File: src/rtl/uart_rx_multi.sv
// Parametrised UART receiver: majority-voted sampling, parity/framing/break
// detection and a first-word-fall-through receive FIFO with valid/ready output.
module uart_rx_multi #(
   parameter int unsigned CLKS_PER_BIT = 868,
   parameter int unsigned DATA_BITS    = 8,
   parameter int unsigned PARITY       = 0,
   parameter int unsigned STOP_BITS    = 1,
   parameter int unsigned FIFO_DEPTH   = 4
) (
   input  logic                                clk,
   input  logic                                rst,
   input  logic                                rx,
   output logic [DATA_BITS-1:0]                rx_data,
   output logic                                rx_parity_err,
   output logic                                rx_frame_err,
   output logic                                rx_valid,
   input  logic                                rx_ready,
   output logic [$clog2(FIFO_DEPTH+1)-1:0]     fifo_count,
   output logic                                overrun,
   output logic                                break_det
);

   localparam int unsigned H  = CLKS_PER_BIT / 2;
   localparam int unsigned CW = $clog2(CLKS_PER_BIT);
   localparam int unsigned BW = $clog2(DATA_BITS + 1);
   localparam int unsigned PW = $clog2(FIFO_DEPTH);
   localparam int unsigned NW = $clog2(FIFO_DEPTH + 1);
   localparam int unsigned EW = DATA_BITS + 2;

   localparam logic [CW-1:0] CNT_S0    = CW'(H - 1);
   localparam logic [CW-1:0] CNT_S1    = CW'(H);
   localparam logic [CW-1:0] CNT_DEC   = CW'(H + 1);
   localparam logic [CW-1:0] CNT_END   = CW'(CLKS_PER_BIT - 1);
   localparam logic [BW-1:0] LAST_BIT  = BW'(DATA_BITS - 1);
   localparam logic          LAST_STOP = 1'(STOP_BITS - 1);
   localparam logic [NW-1:0] FULL      = NW'(FIFO_DEPTH);

   typedef enum logic [2:0] {
      S_IDLE,
      S_START,
      S_DATA,
      S_PARITY,
      S_STOP,
      S_BRKWAIT
   } state_t;

   state_t                state;
   logic                  rx_meta;
   logic                  rxs;
   logic [CW-1:0]         baud_cnt;
   logic                  samp0;
   logic                  samp1;
   logic [DATA_BITS-1:0]  shreg;
   logic [BW-1:0]         bit_idx;
   logic                  par_bit;
   logic                  par_err;
   logic                  stop_idx;
   logic                  ferr;

   logic                  maj;
   logic                  at_dec;
   logic                  at_end;
   logic                  brk_cond;
   logic                  fe_now;
   logic                  push;
   logic                  pop;
   logic                  wr_en;
   logic [EW-1:0]         entry;

   logic [EW-1:0]         mem [FIFO_DEPTH];
   logic [EW-1:0]         head;
   logic [PW-1:0]         wr_ptr;
   logic [PW-1:0]         rd_ptr;

   always_ff @(posedge clk or posedge rst) begin
      if (rst) begin
         rx_meta <= 1'b1;
         rxs     <= 1'b1;
      end else begin
         rx_meta <= rx;
         rxs     <= rx_meta;
      end
   end

   always_comb begin
      maj      = (samp0 & samp1) | (samp0 & rxs) | (samp1 & rxs);
      at_dec   = (baud_cnt == CNT_DEC);
      at_end   = (baud_cnt == CNT_END);
      brk_cond = (shreg == '0) && !par_bit && !maj;
      // Later stop bits accumulate onto the error already seen on earlier ones.
      fe_now   = (stop_idx & ferr) | ~maj;
      push     = (state == S_STOP) && at_dec && (stop_idx == LAST_STOP)
                 && !((stop_idx == 1'b0) && brk_cond);
      pop      = rx_valid && rx_ready;
      wr_en    = push && ((fifo_count != FULL) || pop);
      entry    = {par_err, fe_now, shreg};
   end

   always_ff @(posedge clk or posedge rst) begin
      if (rst) begin
         state     <= S_IDLE;
         baud_cnt  <= '0;
         samp0     <= 1'b1;
         samp1     <= 1'b1;
         shreg     <= '0;
         bit_idx   <= '0;
         par_bit   <= 1'b0;
         par_err   <= 1'b0;
         stop_idx  <= 1'b0;
         ferr      <= 1'b0;
         break_det <= 1'b0;
      end else begin
         break_det <= 1'b0;
         baud_cnt  <= at_end ? '0 : baud_cnt + CW'(1);
         if (baud_cnt == CNT_S0) samp0 <= rxs;
         if (baud_cnt == CNT_S1) samp1 <= rxs;

         case (state)
            S_IDLE: begin
               baud_cnt <= '0;
               par_bit  <= 1'b0;
               par_err  <= 1'b0;
               ferr     <= 1'b0;
               stop_idx <= 1'b0;
               if (!rxs) state <= S_START;
            end
            S_START: begin
               if (at_dec && maj) begin
                  state <= S_IDLE;
               end else if (at_end) begin
                  state   <= S_DATA;
                  bit_idx <= '0;
               end
            end
            S_DATA: begin
               if (at_dec) shreg <= {maj, shreg[DATA_BITS-1:1]};
               if (at_end) begin
                  if (bit_idx == LAST_BIT) begin
                     state    <= (PARITY != 0) ? S_PARITY : S_STOP;
                     stop_idx <= 1'b0;
                  end else begin
                     bit_idx <= bit_idx + BW'(1);
                  end
               end
            end
            S_PARITY: begin
               if (at_dec) begin
                  par_bit <= maj;
                  par_err <= (PARITY == 1) ? ~(^shreg ^ maj) : (^shreg ^ maj);
               end
               if (at_end) begin
                  state    <= S_STOP;
                  stop_idx <= 1'b0;
               end
            end
            S_STOP: begin
               if (at_dec) begin
                  if ((stop_idx == 1'b0) && brk_cond) begin
                     break_det <= 1'b1;
                     state     <= S_BRKWAIT;
                  end else if (stop_idx == LAST_STOP) begin
                     // Leave mid-bit so a back-to-back start edge is not missed.
                     state <= S_IDLE;
                  end else begin
                     ferr <= fe_now;
                  end
               end else if (at_end) begin
                  stop_idx <= 1'b1;
               end
            end
            S_BRKWAIT: begin
               baud_cnt <= '0;
               if (rxs) state <= S_IDLE;
            end
            default: state <= S_IDLE;
         endcase
      end
   end

   // When full, a same-cycle pop frees exactly the slot being written.
   always_ff @(posedge clk) begin
      if (wr_en) mem[wr_ptr] <= entry;
   end

   always_ff @(posedge clk or posedge rst) begin
      if (rst) begin
         wr_ptr     <= '0;
         rd_ptr     <= '0;
         fifo_count <= '0;
         overrun    <= 1'b0;
      end else begin
         overrun <= push && !wr_en;
         if (wr_en) wr_ptr <= wr_ptr + PW'(1);
         if (pop)   rd_ptr <= rd_ptr + PW'(1);
         case ({wr_en, pop})
            2'b10:   fifo_count <= fifo_count + NW'(1);
            2'b01:   fifo_count <= fifo_count - NW'(1);
            default: fifo_count <= fifo_count;
         endcase
      end
   end

   always_comb begin
      head          = mem[rd_ptr];
      rx_valid      = (fifo_count != '0);
      rx_data       = rx_valid ? head[DATA_BITS-1:0] : '0;
      rx_frame_err  = rx_valid ? head[DATA_BITS]     : 1'b0;
      rx_parity_err = rx_valid ? head[DATA_BITS+1]   : 1'b0;
   end

endmodule

File: config.mk
export PLATFORM = ihp-sg13g2
export DESIGN_NAME = uart_rx_multi
export DESIGN_NICKNAME = d
export VERILOG_FILES = /design/src/rtl/uart_rx_multi.sv
export SDC_FILE = /design/constraint.sdc
export NUM_CORES = 1
export LEC_CHECK = 0
export ABC_CLOCK_PERIOD_IN_PS = 1360
export BUFFER_PORTS_ARGS = -buffer_cell sg13g2_buf_4
export CORE_MARGIN = 18
export CORE_UTILIZATION = 52
export CTS_CLUSTER_DIAMETER = 150
export CTS_CLUSTER_SIZE = 5
export DETAILED_ROUTE_END_ITERATION = 16
export HOLD_SLACK_MARGIN = 0.1
export PLACE_DENSITY = 0.81
export SKIP_LAST_GASP = 1
export SYNTH_ARGS = -nofsm -noshare
export SYNTH_HDL_FRONTEND = slang
export SYNTH_SLANG_ARGS = --single-unit
File: constraint.sdc
create_clock -name clk -period 1.36 [get_ports clk]
set_input_delay 0.204 -clock clk [delete_from_list [all_inputs] [get_ports clk]]
set_output_delay 0.204 -clock clk [all_outputs]
set_load 0.05 [all_outputs]
* Word level (Yosys, flattened, before mapping)
Memory sizes are Yosys's and may differ from the RTL's.
Index checks and enable logic that the tools add are counted.
** Storage, ports and cells
- Word-level logic and storage cells :: 135
- Memories kept :: 1
- Bits of input ports :: 4
- Memory bits (writable) :: 40
- Flip-flop bits (word level) :: 42
** Operators by class
- Mux-type cells :: 41
- Reductions and logical operators :: 31
- Eq/ne operators :: 29
- Bitwise logic cells :: 10
- $add $sub $neg :: 6
** Memories
- mem :: words 4, bits a word 10, read ports 1, clocked after Yosys merged registers in 0, write ports 1, RTL line 70 : logic [EW-1:0] mem [FIFO_DEPTH];
** Operators with widths (number)
- $eq A10 B9 Y1 const B :: 3
- $mux W3 :: 10
- $ne A2 B2 Y1 const B :: 14
- $mux W10 :: 2
- $pmux W3 S6 :: 1
- $mux W1 :: 17
- $mux W4 :: 4
- $add A10 B1 Y10 const B :: 1
- $eq A10 B10 Y1 const B :: 1
- $logic_and A1 B1 Y1 :: 10
- $logic_not A8 Y1 :: 1
- $mux W8 :: 1
- $pmux W4 S2 :: 1
- $reduce_and A8 Y1 :: 1
- $reduce_bool A2 Y1 :: 4
- $reduce_xor A8 Y1 :: 1
- $eq A3 B2 Y1 const B :: 2
- $eq A3 B3 Y1 const B :: 2
- $ne A3 B3 Y1 const B :: 2
- $pmux W1 S2 :: 3
- $pmux W3 S2 :: 1
- $reduce_and A6 Y1 :: 1
- $reduce_and A5 Y1 :: 1
- $add A2 B1 Y2 const B :: 2
- other kinds (21) :: 31

* Depth between registers and ports, before layout
- Depth after elaboration :: 11
- Mapped depth :: 8

* Worst setup path after synthesis
No wires, ideal clock.
- Kind :: reg-to-reg
- From :: register baud_cnt[4]
- To :: memory mem[0][6] (netlist name)
- Library setup time :: 122 ps
- Buffers on the path :: 2
- Setup slack :: -73 ps
- Arrival time :: 1311 ps
- Period minus slack after synthesis :: 1433 ps
- Cell stages (with the launch flop) :: 9
- Cell sequence :: dfrbpq_1 and2_1 and4_1 and4_1 buf_2 nand3_1 nor3_1 buf_2 mux2_1
** On the way
- Word-level cells in the longest chain between the ends :: 7
** Ends and longest elaborated chain
- start: declaration :: RTL line 50 : logic [CW-1:0] baud_cnt;
- start signal: assignment :: RTL line 114 : baud_cnt <= at_end ? '0 : baud_cnt + CW'(1);
- $eq A10 B9 Y1 :: RTL line 87 : at_dec = (baud_cnt == CNT_DEC);
- $logic_and A1 B1 Y1 (2 in a row) :: RTL line 92 : push = (state == S_STOP) && at_dec && (stop_idx == LAST_STOP)
- $logic_and A1 B1 Y1 :: RTL line 93 : && !((stop_idx == 1'b0) && brk_cond);
- $logic_and A1 B1 Y1 :: RTL line 95 : wr_en = push && ((fifo_count != FULL) || pop);
- $mux W1 :: RTL line 182 : if (wr_en) mem[wr_ptr] <= entry;
- $mux W1 (not written as such) :: RTL line 182
- end: declaration :: RTL line 70
Every way passes these cells.

* Final worst setup path
- From :: register baud_cnt[5]
- To :: memory mem[0][3] (netlist name)
Same word-level chain as after synthesis.

==> impl_metrics.json <==
{
  "crit_chain": "and2_1, and4_1, and4_1, nand3_1, buf_1, nor3_2, buf_8, mux2_1",
  "grt_overflow": 0,
  "intPower_mw": 4.96,
  "drv_fanout": 1,
  "dr_wl_metal3_mm": 4.40,
  "floorplan.initialDensity_pct": 54.2,
  "fin_skew_ns": 0.00329,
  "net_load_switching_power_mw": 1.23,
  "final_cell_area_sq_um": 8940,
  "grt_pass1_wl_mm": 19.1,
  "path_clk_slew_ns": 0.04,
  "final_core_util_pct": 67.1,
  "synth_area_leaders": "sg13g2_dfrbpq_1, sg13g2_mux2_1, sg13g2_mux4_1",
  "cts_inserted_buffers": 17,
  "hold_path_cell_cnt": 0,
  "slew_headroom_pct": 90.3,
  "power.static_leakage_nw": 337,
  "clock_sinks": 82,
  "numPortBuffers": 19,
  "final.fill_count": 597,
  "detail_route.wirelength.metal2_mm": 7.12,
  "worst-r2r-setup-slack_ns": 0.02,
  "ff_latch_area_sq_um": 4030,
  "post_synth_inst_count": 348,
  "power.sequential.fraction_pct": 56.4,
  "route.detailed.vias_per_inst": 5.95,
  "avgSynthCellArea_sq_um": 20.8,
  "core-area_sq_um": 13300,
  "antenna_found_initial": 0,
  "setup_repair_after_global_routing_missed_its_margin": "yes",
  "ir_drop_uv": 10800,
  "synthesis.area_sq_um": 7230,
  "worstReg2RegEnd": "mem[0][3]$_DFFE_PP_",
  "critical-path-slowest-cell": "sg13g2_dfrbpq_2",
  "final-max-slew-violation-count": 0,
  "post-synth-top-count-cell": "sg13g2_dfrbpq_1",
  "power.density_nw_per_um2": 691,
  "chipWidth_um": 154,
  "min_delay_worst_endpoint": "rxs$_DFF_PP1_",
  "p_total_mw": 6.18,
  "multi_input_area_sq_um": 3060,
  "place_inst": 446,
  "postSynthRegisterBits": 82,
  "synth_top_cell_area_share_pct": 55.6,
  "failed_checks": "max-fanout violations",
  "final_min_period_over_clock_period_pct": 98.4,
  "holdCritStartpoint": "rx_meta$_DFF_PP1_",
  "fin_nets": 486,
  "drt.antenna.violating_nets": 0,
  "maxCapViolations": 0,
  "dp.final_hpwl_mm": 8.70,
  "worst_slack_ns": 0.0224,
  "portion_of_total_power_attributed_to_the_clock_network_pct": 25.4,
  "syn_to_final_growth_pct": 23.7,
  "post-route-drc-count": 0,
  "well_taps": 0,
  "hold_slack_ns": 0.203,
  "criticalPathCategory": "flip-flop to flip-flop",
  "ys_seq_area_share_pct": 55.6,
  "worst_setup_path_end_kind": "flip-flop",
  "reg2reg_depth": 8,
  "cts_tree": "done",
  "global_route.usage.total_pct": 7.04,
  "final_cells": 495,
  "grt_pass1_vias": 3008,
  "die_height_um": 154,
  "ys_warn_count": 1,
  "slowest_cell_delay_on_critical_path_ns": 0.19,
  "clk-insertion-delay-late_ns": 0.33,
  "final.setup.tns_ns": 0,
  "power.combinational.fraction_pct": 18.2,
  "post-place-ws_ns": -0.0245,
  "net_switching_fraction_of_the_power_pct": 19.8,
  "synth.largest_area_cell": "sg13g2_dfrbpq_1",
  "cts-htree-levels": 4,
  "gp_routability_congestion": 0.460,
  "fmax_ghz": 0.748,
  "placed_cell_area_sq_um": 8130,
  "hold_path_class": "flip-flop to flip-flop",
  "finalCriticalPeriod_ns": 1.34,
  "synth_cell_types": 33,
  "finalHoldViolations": 0,
  "timing.critical_path.arrival_ns": 1.55,
  "i_o_pin_count": 20,
  "final_layout_size_suffix_gt1_share_pct": 16.8,
  "setup_violators_final": 0,
  "metal4WireLength_um": 424,
  "worst_ep_required_time_ns": 1.57,
  "ranking_of_synthesized_cells_by_instance_count": "sg13g2_dfrbpq_1, sg13g2_mux2_1, sg13g2_nor2_1",
  "worst-path-max-fanout": 8,
  "cts_root_buffer": "sg13g2_buf_4",
  "tightest_slew_ns": 0.243,
  "via_count": 2945,
  "fp.dieArea_sq_um": 23700,
  "wire_per_inst_um": 24.1,
  "drt_pass1_iterations": 4,
  "first_iter_violations": 151,
  "rows": 30,
  "status": "finished with violations",
  "r2r_start": "baud_cnt[5]$_DFF_PP0_",
  "cts-root-to-sink-buffers": 2,
  "critPathLaunchType": "flip-flop",
  "route.final.wire_length_mm": 12.0,
  "grt_start_max_net_pins": 17,
  "diodes": 0,
  "dominantRegCellSynth": "sg13g2_dfrbpq_1",
  "most_numerous_cell_on_the_critical_path": "sg13g2_and4_1"
}
==> power groups by stage <==
stage,clock network [mW],logic (mW),registers (mW)
after floorplan,0,0.761,3.52
after global placement,0,0.970,3.53
after detailed placement,0,0.985,3.53
after CTS,1.60,1.05,3.50
after global routing,1.71,1.21,3.49
final,1.57,1.13,3.49
==> flip-flops by register name (all words and copies together), names as in the netlist <==
register	count
samp0	1
par_err	1
rd_ptr	2
overrun	1
ferr	1
samp1	1
stop_idx	1
wr_ptr	2
baud_cnt	10
par_bit	1
bit_idx	4
shreg	8
state	3
mem	40
rxs	1
break_det	1
fifo_count	3
rx_meta	1
==> cells in the final DEF, fill, tap and decap left out, types with 4 or more instances in the layout <==
| master | n |
|---|---|
| sg13g2_nor2_1 | 36 |
| sg13g2_and2_1 | 11 |
| sg13g2_inv_1 | 23 |
| sg13g2_mux4_1 | 10 |
| sg13g2_xnor2_1 | 14 |
| sg13g2_nand2b_1 | 4 |
| sg13g2_mux2_1 | 47 |
| sg13g2_nand4_1 | 5 |
| sg13g2_nand3_1 | 12 |
| sg13g2_a21o_1 | 4 |
| sg13g2_dfrbpq_2 | 7 |
| sg13g2_buf_2 | 13 |
| sg13g2_dfrbpq_1 | 75 |
| sg13g2_tiehi | 40 |
| sg13g2_buf_1 | 45 |
| sg13g2_xor2_1 | 7 |
| sg13g2_nor4_1 | 6 |
| sg13g2_a21oi_1 | 11 |
| sg13g2_and4_1 | 5 |
| sg13g2_buf_4 | 21 |
| sg13g2_buf_8 | 27 |
| sg13g2_nand2_1 | 18 |
| sg13g2_o21ai_1 | 22 |
==> cell families after synthesis <==
| group | count (synthesis) | share of synthesized area, % |
|---|---|---|
| AOI/OAI and AO/OA | 40 | 5.35 |
| muxes | 57 | 17.1 |
| xor gates and xnor gates | 21 | 4.22 |
| other | 1 | 0.100 |
| buffers and inverters | 26 | 2.64 |
| DFF | 82 | 55.6 |
| and+or+nand+nor | 121 | 15.1 |
==> layer usage <==
layer	vias up	track usage, %	share of wire, %
Metal5	-	0	0.042
Metal4	2	0	3.5
Metal3	101	9.34	37
Metal2	1299	20.1	60
Metal1	1543	-	-
==> timing repair <==
action                                 in CTS  in global routing
setup endpoints to repair                  20                 59
endpoints found under the hold margin       3                  0
resized for setup                           5                 29
pin swaps                                   0                  5
setup buffers                               2                 13
hold buffers                                2                  0
==> final cells by class <==
class | instances | area share [%]
clock inverter | 14 | 0.852
clock buffer | 18 | 4.46
multi-input combinational | 239 | 34.2
tie | 40 | 3.25
inverter | 12 | 0.791
timing repair buffer | 90 | 11.4
sequential | 82 | 45.1
==> how the worst max path moves through the flow <==
stage | to | slack (ns) | start | cells past startpoint
4_1_cts | mem[0][7]$_DFFE_PP_ | -0.01 | baud_cnt[5]$_DFF_PP0_ | 7
3_5_place_dp | mem[0][7]$_DFFE_PP_ | -0.02 | baud_cnt[5]$_DFF_PP0_ | 7
3_3_place_gp | mem[1][6]$_DFFE_PP_ | 0.06 | baud_cnt[8]$_DFF_PP0_ | 7
2_1_floorplan | mem[0][6]$_DFFE_PP_ | -0.05 | baud_cnt[8]$_DFF_PP0_ | 8
6_report | mem[0][3]$_DFFE_PP_ | 0.02 | baud_cnt[5]$_DFF_PP0_ | 8
5_1_grt | fifo_count[2]$_DFFE_PP0P_ | -0.06 | baud_cnt[5]$_DFF_PP0_ | 8
==> worst max-delay path: cells and delay by family (launching register included) <==
kind,cells,cell delay (ns)
flops,1,0.19
simple gates,5,0.64
mux,1,0.16
buf+inv,2,0.24
Power figures use the tool's default switching activity.
